**src/rtl/i2c_target_rx.sv**
```systemverilog
// I2C target receiver: samples SCL/SDA, detects START/STOP, shifts bytes MSB-first,
// drives ACK/NACK on the 9th clock and hands accepted bytes to the fabric as pulses.
module i2c_target_rx #(
  parameter bit         ADDR_EN = 1'b0,
  parameter logic [6:0] ADDR    = 7'h48
) (
  input  logic       i_clk,
  input  logic       i_rst,
  input  logic       i_scl,
  input  logic       i_sda,
  output logic       o_sda_oe,
  output logic [7:0] o_rx_data,
  output logic       o_rx_valid,
  input  logic       i_rx_ready,
  output logic       o_busy,
  output logic       o_start,
  output logic       o_stop
);

  typedef enum logic [2:0] {
    S_IDLE,
    S_ADDR,
    S_ADDR_ACK,
    S_DATA,
    S_DATA_ACK,
    S_IGNORE
  } state_t;

  state_t state, state_d;

  logic scl_meta, scl_sync, scl_prev;
  logic sda_meta, sda_sync, sda_prev;

  logic [3:0] bit_cnt, bit_cnt_d;
  logic [7:0] shift, shift_d;
  logic       ack_q, ack_d;
  logic       sda_oe_d, valid_d, busy_d, start_d, stop_d;
  logic [7:0] rx_data_d;

  logic       ev_start, ev_stop, ev_rise, ev_fall;
  logic [7:0] shift_next;
  logic       ack_now;

  // Synchronizer chain resets to the idle (pulled-up) level so leaving reset
  // on a quiet bus never fabricates a START or STOP.
  always_ff @(posedge i_clk) begin
    if (i_rst) begin
      {scl_meta, scl_sync, scl_prev} <= 3'b111;
      {sda_meta, sda_sync, sda_prev} <= 3'b111;
    end else begin
      // NOTE: non-blocking assignments make every flop sample the pre-edge value,
      // which is what turns these three assignments into a true shift chain.
      {scl_meta, scl_sync, scl_prev} <= {i_scl, scl_meta, scl_sync};
      {sda_meta, sda_sync, sda_prev} <= {i_sda, sda_meta, sda_sync};
    end
  end

  assign ev_start   = scl_sync &  sda_prev & ~sda_sync;
  assign ev_stop    = scl_sync & ~sda_prev &  sda_sync;
  assign ev_rise    = ~scl_prev &  scl_sync;
  assign ev_fall    =  scl_prev & ~scl_sync;
  assign shift_next = {shift[6:0], sda_sync};
  assign ack_now    = (state == S_ADDR) ? ((shift_next[7:1] == ADDR) && !shift_next[0])
                                        : i_rx_ready;

  // State register
  always_ff @(posedge i_clk) begin
    if (i_rst) state <= S_IDLE;
    else       state <= state_d;
  end

  // Next-state logic; bus conditions outrank clock edges
  always_comb begin
    state_d = state;
    if (ev_start) begin
      state_d = ADDR_EN ? S_ADDR : S_DATA;
    end else if (ev_stop) begin
      state_d = S_IDLE;
    end else if (ev_fall) begin
      unique case (state)
        S_ADDR:     if (bit_cnt == 4'd8) state_d = S_ADDR_ACK;
        S_DATA:     if (bit_cnt == 4'd8) state_d = S_DATA_ACK;
        S_ADDR_ACK: state_d = ack_q ? S_DATA : S_IGNORE;
        S_DATA_ACK: state_d = S_DATA;
        default:    state_d = state;
      endcase
    end
  end

  // Output and datapath next values
  always_comb begin
    // NOTE: every signal gets a default before any branch, so no path can
    // leave one unassigned and infer a latch.
    bit_cnt_d = bit_cnt;
    shift_d   = shift;
    ack_d     = ack_q;
    sda_oe_d  = o_sda_oe;
    rx_data_d = o_rx_data;
    valid_d   = 1'b0;
    start_d   = 1'b0;
    stop_d    = 1'b0;
    busy_d    = o_busy;
    if (ev_start) begin
      start_d   = 1'b1;
      busy_d    = 1'b1;
      bit_cnt_d = 4'd0;
      sda_oe_d  = 1'b0;
    end else if (ev_stop) begin
      stop_d    = 1'b1;
      busy_d    = 1'b0;
      bit_cnt_d = 4'd0;
      sda_oe_d  = 1'b0;
    end else begin
      unique case (state)
        S_ADDR, S_DATA: begin
          if (ev_rise && bit_cnt < 4'd8) begin
            shift_d   = shift_next;
            bit_cnt_d = bit_cnt + 4'd1;
            if (bit_cnt == 4'd7) begin
              ack_d = ack_now;
              if (state == S_DATA && i_rx_ready) begin
                rx_data_d = shift_next;
                valid_d   = 1'b1;
              end
            end
          end else if (ev_fall && bit_cnt == 4'd8) begin
            sda_oe_d = ack_q;
          end
        end
        S_ADDR_ACK, S_DATA_ACK: begin
          if (ev_fall) begin
            sda_oe_d  = 1'b0;
            bit_cnt_d = 4'd0;
          end
        end
        default: sda_oe_d = 1'b0;
      endcase
    end
  end

  // NOTE: reset is synchronous, so o_sda_oe releases on the first edge that sees i_rst.
  always_ff @(posedge i_clk) begin
    if (i_rst) begin
      bit_cnt    <= 4'd0;
      shift      <= 8'd0;
      ack_q      <= 1'b0;
      o_sda_oe   <= 1'b0;
      o_rx_data  <= 8'd0;
      o_rx_valid <= 1'b0;
      o_busy     <= 1'b0;
      o_start    <= 1'b0;
      o_stop     <= 1'b0;
    end else begin
      bit_cnt    <= bit_cnt_d;
      shift      <= shift_d;
      ack_q      <= ack_d;
      o_sda_oe   <= sda_oe_d;
      o_rx_data  <= rx_data_d;
      o_rx_valid <= valid_d;
      o_busy     <= busy_d;
      o_start    <= start_d;
      o_stop     <= stop_d;
    end
  end

endmodule

```
**config.mk**
```make
export PLATFORM = asap7
export DESIGN_NAME = i2c_target_rx
export DESIGN_NICKNAME = d
export VERILOG_FILES = /design/src/rtl/i2c_target_rx.sv
export SDC_FILE = /design/constraint.sdc
export NUM_CORES = 1
export LEC_CHECK = 0
export BUFFER_PORTS_ARGS = -buffer_cell BUFx2_ASAP7_75t_R
export CORE_ASPECT_RATIO = 1.5
export CORE_MARGIN = 2.5
export CORE_UTILIZATION = 55
export CORNER = TC
export CTS_CLUSTER_SIZE = 24
export DETAILED_ROUTE_END_ITERATION = 10
export GPL_ROUTABILITY_DRIVEN = 0
export HOLD_SLACK_MARGIN = 15.0
export PLACE_DENSITY = 0.81
export SLEW_MARGIN = 30
export SYNTH_ARGS = -nofsm -noshare
export SYNTH_HDL_FRONTEND = slang
export SYNTH_SLANG_ARGS = --single-unit
```
**constraint.sdc**
```tcl
# times in ps, capacitances in fF
create_clock -name i_clk -period 823 [get_ports i_clk]
set_input_delay 82.3 -clock i_clk [delete_from_list [all_inputs] [get_ports i_clk]]
set_output_delay 82.3 -clock i_clk [all_outputs]
set_load 2 [all_outputs]
```
==> impl_results.md, run 1 <==
* Status: complete, no violations
* Layout cell share with drive strength beyond 1 at between 30% and 40%
* Sink Count at 34
* Largest net degree at the start of global routing at 20
* Critical Path Start: state[2]
* WP data required at 863 ps
* Synthesized instance count at 169
* NumNets Final at 191
* Die area at 130 µm²
* Synth warn at 1
* Worst path cell trace: INVx2, OR5x1, OR5x1, NAND2x1, OA211x2
* Core area at 37.0 µm²
* Die height at about 13 µm
* Vias at 1446
* Wire per inst at ~1.6 µm
* Placed inst area at between 20 and 25 µm²
* Synth Register Bits at 34
* Setup repair bufs after CTS at 0
* Clock Skew at just over 4 ps
* Crit path DAT at 398 ps
* Max stage delay cell, worst path: OR5x1
* Critical register-to-register path startpoint: state[2]
* Hold_sp: scl_meta
* Startpoint Class: flip-flop
* Clock Latency Late Sink at 52 ps
* Reg clk slew, reported paths at 32 ps
* Vias/cell at roughly 6.0
* Post-synth top flop: DFFHQNx1
* Switching share of power at a little over a fifth
* # DRC at 0
* DRT antenna net count at 0
* Area contributors post-synth: DFFHQNx1 (45%), OA211x2 (9.0%), INVx1 (7.2%)
* Pint at ~0.000077 W
* Relative slew slack at 57.4%
* Starting Density at 59.5%
* Reg2reg path depth at 5
* Final hold violation count at 0
* Sequential share of power at 51.1%
* Seq/Total Area, Yosys at 45.1%
* Gate power share at 5.9%
* P&R area growth vs syn at 14.4%
* Final setup viols at 0
* Setup TNS at 0 ps
* Total wire length at 376 µm
* Pleak at approximately 23 nW
* Synth top area share at 45.1%
* Mapped Nets at 174
* Rows at 27
* Reg2reg setup slack at 465 ps
* TritonCTS clock tree: done
* Fmax at around 2800 MHz
* Final Cell Area at 25.2 µm²
* M4 routed WL at ~29 µm
* ANT cells at 0
* M2 Routed Length at between 100 and 150 µm
* Number of global-route vias before repair at 1427
* Worst Setup End Kind: flip-flop
* Clock power frac at 43.0%
* Netlist cell types at 26
* Type of the most critical hold path: flip-flop to flip-flop
* CP max FO at 16
* Final Cycle Share at a little over two fifths
* PortBufs at 17
* Worst-Margin Slew at approximately 140 ps
* Slew Viols, Final at 0
* HPWL after detailed placement at 294 µm
* FFs w/ async S/R, synth at 0%
* First-pass GRT wire length at 617 µm
* Clock Root Buffer: BUFx2
* Global route overflow at 0
* Layout Utilization at roughly two thirds
* Most used cell, CP: OR5x1
* CTS buffer count at 5
* Levels on crit path at 5
* Largest vdd supply drop at 2.20 mV
* DR iter-0 viols at 54
* Final Critical Period at 358 ps
* IO Count at 18
* Gr usage total at between 3 and 4%
* Initial DRT Pass Iterations at 3
* Leading area contributor after synthesis: DFFHQNx1
* Avg Cell Area, Syn at 0.130 µm²
* Synthesized area at between 20 and 25 µm²
* CP top delay family: simple AND/OR/NAND/NOR gates
* Gates resized, CTS repair at 0
* Most frequent cells after synthesis: INVx1 (36), DFFHQNx1 (34), OA211x2 (17), NAND2x1 (15), OR3x1 (14)
* Power Dens Cells at 3910 nW/µm²
* Hold path depth at 1
* Worst hold margin at between 40 and 50 ps
* Most numerous cell in the Yosys netlist: INVx1
* H-tree Lvls at 2
* Max clock buf depth at 2
* M3 wire length at 207 µm
* Die Wd at 10.2 µm
* R2R Path End: o_rx_data[1]
* Critical path class: flip-flop to flip-flop
* Buf+Inv Stages, Crit Path at 1
* Post-CTS Hold Buffers at 0
* WHS Endpoint: scl_sync
* CP peak stage delay at 106 ps
* Max_cap viols at 0
* RSZ-0062 raised after global routing: false
* NetSw at 0.0000210 W
## power by group through the flow
stage | registers [W] | logic (W) | clock network [W]
after floorplan | 0.0000522 | 0.00000514 | 0
final | 0.0000502 | 0.00000580 | 0.0000423
after detailed placement | 0.0000524 | 0.00000579 | 0
after CTS | 0.0000502 | 0.00000582 | 0.0000426
after global placement | 0.0000523 | 0.00000569 | 0
after global routing | 0.0000502 | 0.00000611 | 0.0000445
## metrics by stage
step | worst slack, ps | instances | total power (W)
after floorplan | 539 | 169 | 0.0000574
after global placement | 478 | 233 | 0.0000580
after detailed placement | 468 | 233 | 0.0000582
after CTS | 466 | 241 | 0.0000986
after global routing | 456 | 241 | 0.000101
final | 465 | 241 | 0.0000983
## cell type report
cell class	count	area (µm²)
Fill cell	205	11.8
Sequential cell	34	9.91
Multi-Input combinational cell	91	9.68
Inverter	37	1.63
Tap cell	54	1.57
Timing Repair Buffer	17	1.24
Clock buffer	8	1.12
## how the worst max path moves through the flow
stage                         endpoint
after CTS                 o_rx_data[1]
final                     o_rx_data[1]
after floorplan           o_rx_data[2]
after global routing      o_rx_data[2]
after global placement    o_rx_data[2]
after detailed placement  o_rx_data[1]
## state kept, by name, summed over array words and instances, names as in the netlist, 3 cells and up
| signal | flops |
|---|---|
| bit_cnt | 4 |
| shift | 7 |
| o_rx_data | 8 |
| state | 3 |
## layout by cell type (no fill, tap or decap), drive strengths merged
cell    synthesis  layout
XOR2            2       2
OA211          17      17
AND3            1       1
OR5             3       3
DFFHQN         34      34
NOR2            6       6
OA21            2       2
OR2             5       5
AND2            3       3
NOR3            1       1
XNOR2           2       2
AOI211          3       3
AND4            2       2
OR4             3       3
BUF             7      25
AO211           1       1
INV            37      37
NAND2          15      15
OR3            14      14
AO21            3       3
AOI21           5       5
OA33            1       1
AND5            2       2
## worst register-to-register path, stage by stage, from the launching register on
cell and delay, ps:
DFFHQNx1 81, INVx2 17, OR5x1 79, OR5x1 107, NAND2x1 32, OA211x2 30
## routing by layer
metal | track usage, % | part of all wire [%] | vias up
M1 | - | - | 593
M2 | 6.08 | 32 | 783
M3 | 7.88 | 55 | 51
M4 | 2.15 | 7.7 | 19
M5 | 1.72 | 5.1 | 0
M6 | 0 | 0 | 0
M7 | 0 | 0 | -
## cells by family (layout without fill, tap and decap cells)
kind of cell,after synthesis,count (layout),synth area share [%]
buffers and inverters,44,62,10.9
and+or+nand+nor,55,55,23.2
xor gates and xnor gates,4,4,2.92
AOI/OAI and AO/OA,32,32,17.9
DFF,34,34,45.1
(Power assumes the default switching activity.)
==> run 2, diff against run 1 <==
--- a/config.mk
+++ b/config.mk
@@ -8,13 +8,13 @@
 export BUFFER_PORTS_ARGS = -buffer_cell BUFx2_ASAP7_75t_R
 export CORE_ASPECT_RATIO = 1.5
 export CORE_MARGIN = 2.5
-export CORE_UTILIZATION = 55
+export CORE_UTILIZATION = 52
 export CORNER = TC
 export CTS_CLUSTER_SIZE = 24
 export DETAILED_ROUTE_END_ITERATION = 10
 export GPL_ROUTABILITY_DRIVEN = 0
 export HOLD_SLACK_MARGIN = 15.0
-export PLACE_DENSITY = 0.81
+export PLACE_DENSITY = 0.8
 export SLEW_MARGIN = 30
 export SYNTH_ARGS = -nofsm -noshare
 export SYNTH_HDL_FRONTEND = slang
==> constraint.sdc (replaced) <==
# times in ps, capacitances in fF
create_clock -name i_clk -period 320 [get_ports i_clk]
set_input_delay 32 -clock i_clk [delete_from_list [all_inputs] [get_ports i_clk]]
set_output_delay 32 -clock i_clk [all_outputs]
set_load 2 [all_outputs]
==> run 2 against run 1 <==
Effect of this change: clock-buffer cell count stayed put; clock power is 87% higher; first-iteration DRC count is 46% lower; global-route usage is 0.051 points higher; die area is 3.2% higher; clock skew is 0.44 ps higher; setup slack worse by 420 ps; design area is 1.6% higher; via count is 1.5% higher; utilization is 3.4 points lower; critical endpoint is now o_rx_data[3].
==> impl_results.md, run 2 (same netlist as run 1, synthesis figures left out) <==
* Wire per inst at 1.59 µm (was 1.56 µm)
* RSZ-0062 raised after global routing: false (unchanged)
* Largest vdd supply drop at 3.67 mV (was 2.20 mV)
* TritonCTS clock tree: done (unchanged)
* Total wire length at 400 µm (was 376 µm)
* Sink Count at 34 (unchanged)
* P&R area growth vs syn at 16.2% (was 14.4%)
* Critical Path Start: scl_sync (was state[2])
* CP peak stage delay at 78 ps (was 106 ps)
* Placed Instances at 239 (was 233)
* Final hold violation count at 0 (unchanged)
* Rows at 28 (was 27)
* Clock Skew at 4.47 ps (was 4.02 ps)
* Global route overflow at 0 (unchanged)
* Clock Root Buffer: BUFx2 (unchanged)
* Core area at 39.6 µm² (was 37.0 µm²)
* Final setup viols at 0 (unchanged)
* Top flop regs: o_rx_data (8), shift (7), bit_cnt (4) (unchanged)
* Worst Setup End Kind: flip-flop (unchanged)
* Largest net degree at the start of global routing at 20 (unchanged)
* CTS buffer count at 5 (unchanged)
* DRT antenna net count at 0 (unchanged)
* Max reg flops at 8 (unchanged)
* PortBufs at 17 (unchanged)
* Number of global-route vias before repair at 1423 (was 1427)
* Crit path DAT at 316 ps (was 398 ps)
* Worst path cell trace: OR5x1, OR5x1, BUFx3, NAND2x1, OA211x2 (was INVx2, OR5x1, OR5x1, NAND2x1, OA211x2)
* Final Cycle Share at 85.9% (was 43.6%)
* Max stage delay cell, worst path: DFFHQNx1 (was OR5x1)
* Clock Latency Late Sink at 52 ps (about the same)
* Pleak at 23.0 nW (was 22.6 nW)
* Vias/cell at 5.82 (was 6.00)
* Largest Register: o_rx_data (unchanged)
* Worst-Margin Slew at 116 ps (was 136 ps)
* Critical path class: flip-flop to flip-flop (unchanged)
* CP max FO at 16 (unchanged)
* ANT cells at 0 (unchanged)
* WP data required at 361 ps (was 863 ps)
* Initial DRT Pass Iterations at 3 (unchanged)
* Gates resized, CTS repair at 0 (unchanged)
* Critical register-to-register path startpoint: scl_sync (was state[2])
* Buf+Inv Stages, Crit Path at 1 (unchanged)
* HPWL after detailed placement at 314 µm (was 294 µm)
* Die Wd at 10.3 µm (was 10.2 µm)
* Fmax at 3640 MHz (was 2790 MHz)
* Slew Viols, Final at 0 (unchanged)
* Reg clk slew, reported paths at 31 ps (was 32 ps)
* Die area at 134 µm² (was 130 µm²)
* Vias at 1467 (was 1446)
* Relative slew slack at 63.6% (was 57.4%)
* H-tree Lvls at 2 (unchanged)
* Fill cells at 228 (was 205)
* Commonest non-fill, non-tap cell in the layout: INVx1 (unchanged)
* Max clock buf depth at 2 (unchanged)
* Status: complete, no violations (unchanged)
* First-pass GRT wire length at 635 µm (was 617 µm)
* Max_cap viols at 0 (unchanged)
* Die height at 13.0 µm (was 12.7 µm)
* Power Dens Cells at 8780 nW/µm² (was 3910 nW/µm²)
* Most used cell, CP: OR5x1 (unchanged)
* Most frequent cells in the layout: INVx1 (36), DFFHQNx1 (34), BUFx2 (28) (was INVx1 (36), DFFHQNx1 (34), BUFx2 (22))
* IO Count at 18 (unchanged)
* Setup TNS at 0 ps (unchanged)
* Gr usage total at 3.73% (was 3.68%)
* Starting Density at 55.6% (was 59.5%)
* Final Critical Period at 275 ps (was 358 ps)
* Hold_sp: i_rst (was scl_meta)
* Type of the most critical hold path: input pin to flip-flop (was flip-flop to flip-flop)
* NumNets Final at 200 (was 191)
* Layout cell share with drive strength beyond 1 at 34.7% (was 31.6%)
* Startpoint Class: flip-flop (unchanged)
* # DRC at 0 (unchanged)
* CP top delay family: simple AND/OR/NAND/NOR gates (unchanged)
* Post-route insts no fill at 252 (was 241)
* DR iter-0 viols at 29 (was 54)
-- run 2: what timing repair did --
| item | in CTS | in global routing |
|---|---|---|
| setup buffers | 0 | 0 |
| hold endpoints to repair | 6 | 2 |
| hold buffers | 3 | 2 |
-- run 2: per-stage QoR --
stage	total power, W	hold slack (ps)	setup WS (ps)	utilization (%)	cell area [µm²]
3_5_place_dp	0.000150	47.3	46.4	61.7	24.5
4_1_cts	0.000224	15.2	46.3	64.2	25.4
5_1_grt	0.000230	16.7	37.0	64.6	25.6
6_report	0.000225	19.4	45.0	64.6	25.6
3_3_place_gp	0.000150	46.1	51.1	61.7	24.5
2_1_floorplan	0.000148	42.1	35.9	-	22.0
-- run 2: final timing paths --
kind	slack [ps]	end	depth (start not counted)
setup reg to reg	45	o_rx_data[3]	5
setup / recovery	45	o_rx_data[3]	5
hold / removal	19	state[1]	3
hold reg to reg	41	sda_sync	1
-- run 2: power by group --
part            total, W  internal (W)  switching (W)
Sequential      0.000129      0.000127     0.00000206
Clock          0.0000789     0.0000376      0.0000414
Combinational  0.0000166    0.00000750     0.00000911
Total           0.000225      0.000172      0.0000525
-- run 2: final cells by class --
class / instances / area (µm²) / share of cell area [%]
flip-flops and latches: 34 / 9.91 / 38.8
multi-input cells: 91 / 9.68 / 37.9
repair buffers: 26 / 1.95 / 7.64
inverters: 37 / 1.63 / 6.39
well taps: 56 / 1.63 / 6.39
clock buffers: 8 / 0.758 / 2.96
-- run 2: per-layer routing --
metal  routed length (µm)  global-route usage (%)
M2                    125                    5.72
M3                    228                    8.90
M4                     29                    1.85
M5                     17                    1.49
M6                      0                       0
M7                      0                       0
-- run 2: worst min-delay path: cells and delay by family --
family	cells	cell delay [ps]
buf+inv	2	42
compound gates	1	13
==> run 3, diff against run 2 <==
==> constraint.sdc (replaced) <==
# times in ps, capacitances in fF
create_clock -name i_clk -period 225 [get_ports i_clk]
set_input_delay 22.5 -clock i_clk [delete_from_list [all_inputs] [get_ports i_clk]]
set_output_delay 22.5 -clock i_clk [all_outputs]
set_load 2 [all_outputs]
==> run 3 against run 2 <==
Effect of this change: largest cell class unchanged; setup slack got worse by 73 ps; sequential cell count did not move; cell count rose by 13%; the flow now finishes with violations (negative setup slack).
==> impl_results.md, run 3 (same netlist as run 1, synthesis figures left out) <==
* Status: finished with violations (was complete, no violations)
* Failing checks: negative setup slack
* First-pass GRT wire length at 691 µm (was 635 µm)
* DR iter-0 viols at 10 (was 29)
* Placed Instances at 255 (was 239)
* Power Dens Cells at 10700 nW/µm² (was 8780 nW/µm²)
* NetSw at 0.0000764 W (was 0.0000525 W)
* Max reg flops at 8 (unchanged)
* Total power at 0.000307 W (was 0.000225 W)
* Initial DRT Pass Iterations at 2 (was 3)
* Max clock buf depth at 2 (unchanged)
* Sink Count at 34 (unchanged)
* Fmax at 3960 MHz (was 3640 MHz)
* Layout cell share with drive strength beyond 1 at 46.9% (was 34.7%)
* Largest net degree at the start of global routing at 17 (was 20)
* HPWL after detailed placement at 317 µm (was 314 µm)
* Vias/cell at 5.58 (was 5.82)
* Fill cells at 204 (was 228)
* Wire per inst at 1.47 µm (was 1.59 µm)
* Vias at 1585 (was 1467)
* Placed inst area at 26.0 µm² (was 24.5 µm²)
* NumNets Final at 232 (was 200)
* TritonCTS clock tree: done (unchanged)
* Die height at 13.0 µm (unchanged)
* Sequential share of power at 59.5% (was 57.5%)
* Crit path DAT at 293 ps (was 316 ps)
* CTS buffer count at 5 (unchanged)
* Max_cap viols at 0 (unchanged)
* Switching share of power at 24.9% (was 23.4%)
* Top flop regs: o_rx_data (8), shift (7), bit_cnt (4) (unchanged)
* Post-route insts no fill at 284 (was 252)
* Pint at 0.000230 W (was 0.000172 W)
* Gr usage total at 3.91% (was 3.73%)
* Die area at 134 µm² (unchanged)
* Clock Skew at 4.18 ps (was 4.47 ps)
* Final setup viols at 20 (was 0)
* ANT cells at 0 (unchanged)
* Starting Density at 55.6% (unchanged)
* Critical register-to-register path startpoint: bit_cnt[3] (was scl_sync)
* Startpoint Class: flip-flop (unchanged)
* Largest Register: o_rx_data (unchanged)
* Commonest non-fill, non-tap cell in the layout: BUFx2 (was INVx1)
* Worst-Margin Slew at 42.2 ps (was 116 ps)
* H-tree Lvls at 2 (unchanged)
* Clock power frac at 30.0% (was 35.1%)
* Type of the most critical hold path: input pin to flip-flop (unchanged)
* Most frequent cells in the layout: BUFx2 (34), DFFHQNx1 (33), INVx1 (32) (was INVx1 (36), DFFHQNx1 (34), BUFx2 (28))
* # DRC at 0 (unchanged)
* P&R area growth vs syn at 30.1% (was 16.2%)
* Largest vdd supply drop at 5.27 mV (was 3.67 mV)
* Setup ws final at -27.6 ps (was 45.0 ps)
* Slew Viols, Final at 0 (unchanged)
* Pleak at 29.5 nW (was 23.0 nW)
* Setup TNS at -399 ps (was 0 ps)
* RSZ-0062 raised after global routing: true (was false)
* Hold path depth at 5 (was 3)
* Final Cycle Share at 112% (was 85.9%)
* PortBufs at 17 (unchanged)
* Critical path class: flip-flop to flip-flop (unchanged)
* Crit path to: o_rx_data[2] (was o_rx_data[3])
* IO Count at 18 (unchanged)
* R2R Path End: o_rx_data[2] (was o_rx_data[3])
* CP max FO at 16 (unchanged)
* Rows at 28 (unchanged)
* Clock Latency Late Sink at 51 ps (was 52 ps)
* Core area at 39.6 µm² (unchanged)
* Total wire length at 418 µm (was 400 µm)
* Global route overflow at 0 (unchanged)
* Final Critical Period at 253 ps (was 275 ps)
* Register area at 9.93 µm² (was 9.91 µm²)
* Clock Root Buffer: BUFx2 (unchanged)
* Gate power share at 10.5% (was 7.4%)
* DRT antenna net count at 0 (unchanged)
* Multi-input logic area at 9.81 µm² (was 9.68 µm²)
* WP data required at 266 ps (was 361 ps)
* Reg clk slew, reported paths at 32 ps (was 31 ps)
* Layout Utilization at 72.3% (was 64.6%)
* Reg2reg path depth at 6 (was 5)
* Final hold violation count at 0 (unchanged)
* Die Wd at 10.3 µm (unchanged)
* Number of global-route vias before repair at 1526 (was 1423)
* Worst Setup End Kind: flip-flop (unchanged)
* Relative slew slack at 86.8% (was 63.6%)
* Reg2reg setup slack at -28 ps (was 45 ps)
* Critical Path Start: bit_cnt[3] (was scl_sync)
* Final Cell Area at 28.6 µm² (was 25.6 µm²)
==> run 3: per-stage QoR <==
step / setup WS, ps / hold slack [ps]
CTS: -26.9 / 27.6
finish: -27.6 / 24.5
global route: -34.1 / 25.0
floorplan: -54.7 / 32.6
detailed placement: -27.9 / 46.0
global placement: -25.2 / 46.1
==> run 3: cell type report <==
class                           instances  share of cell area [%]
Tap cell                               56                    5.71
Sequential cell                        34                    34.7
Multi-Input combinational cell         91                    34.3
Timing Repair Buffer                   58                    17.4
Inverter                               37                    5.91
Clock inverter                          1                   0.255
Clock buffer                            7                    1.78
==> run 3: worst min-delay path by stage <==
stage,startpoint,to
after floorplan,i_scl,scl_meta
after global placement,sda_meta,sda_sync
after detailed placement,sda_meta,sda_sync
after CTS,i_rst,o_start
after global routing,i_rx_ready,o_rx_valid
final,i_rx_ready,o_rx_valid
==> run 3: worst max-delay path, stage by stage (launching register included) <==
cell and delay [ps]:
DFFHQNx1 59, INVx1 14, OR5x1 48, OR5x1 50
BUFx6f 28, NAND2x1 13, OA211x2 27
==> run 3: routing by layer <==
metal / GRT usage, % / up-vias / wire length, µm / part of all wire [%]
M7: 0 / - / 0 / 0
M6: 0 / 0 / 0 / 0
M5: 1.18 / 0 / 12 / 2.9
M4: 1.53 / 15 / 26 / 6.2
M3: 8.67 / 72 / 231 / 55
M2: 7.44 / 823 / 148 / 35
M1: - / 675 / - / -
==> run 3: power by group through the flow <==
stage	clock, W	sequential (W)	combinational, W
finish	0.0000919	0.000182	0.0000322
global route	0.0000983	0.000183	0.0000338
CTS	0.0000924	0.000183	0.0000302
detailed placement	0	0.000190	0.0000267
global placement	0	0.000190	0.0000263
floorplan	0	0.000191	0.0000189
==> run 3: repair_timing <==
| item | in CTS | in global routing |
|---|---|---|
| resized for setup | 6 | 5 |
| hold buffers | 10 | 0 |
| hold endpoints to repair | 8 | 0 |
| setup buffers | 8 | 3 |
| cloned | 1 | 0 |
| setup endpoints to repair | 15 | 23 |
| pin swaps | 10 | 15 |
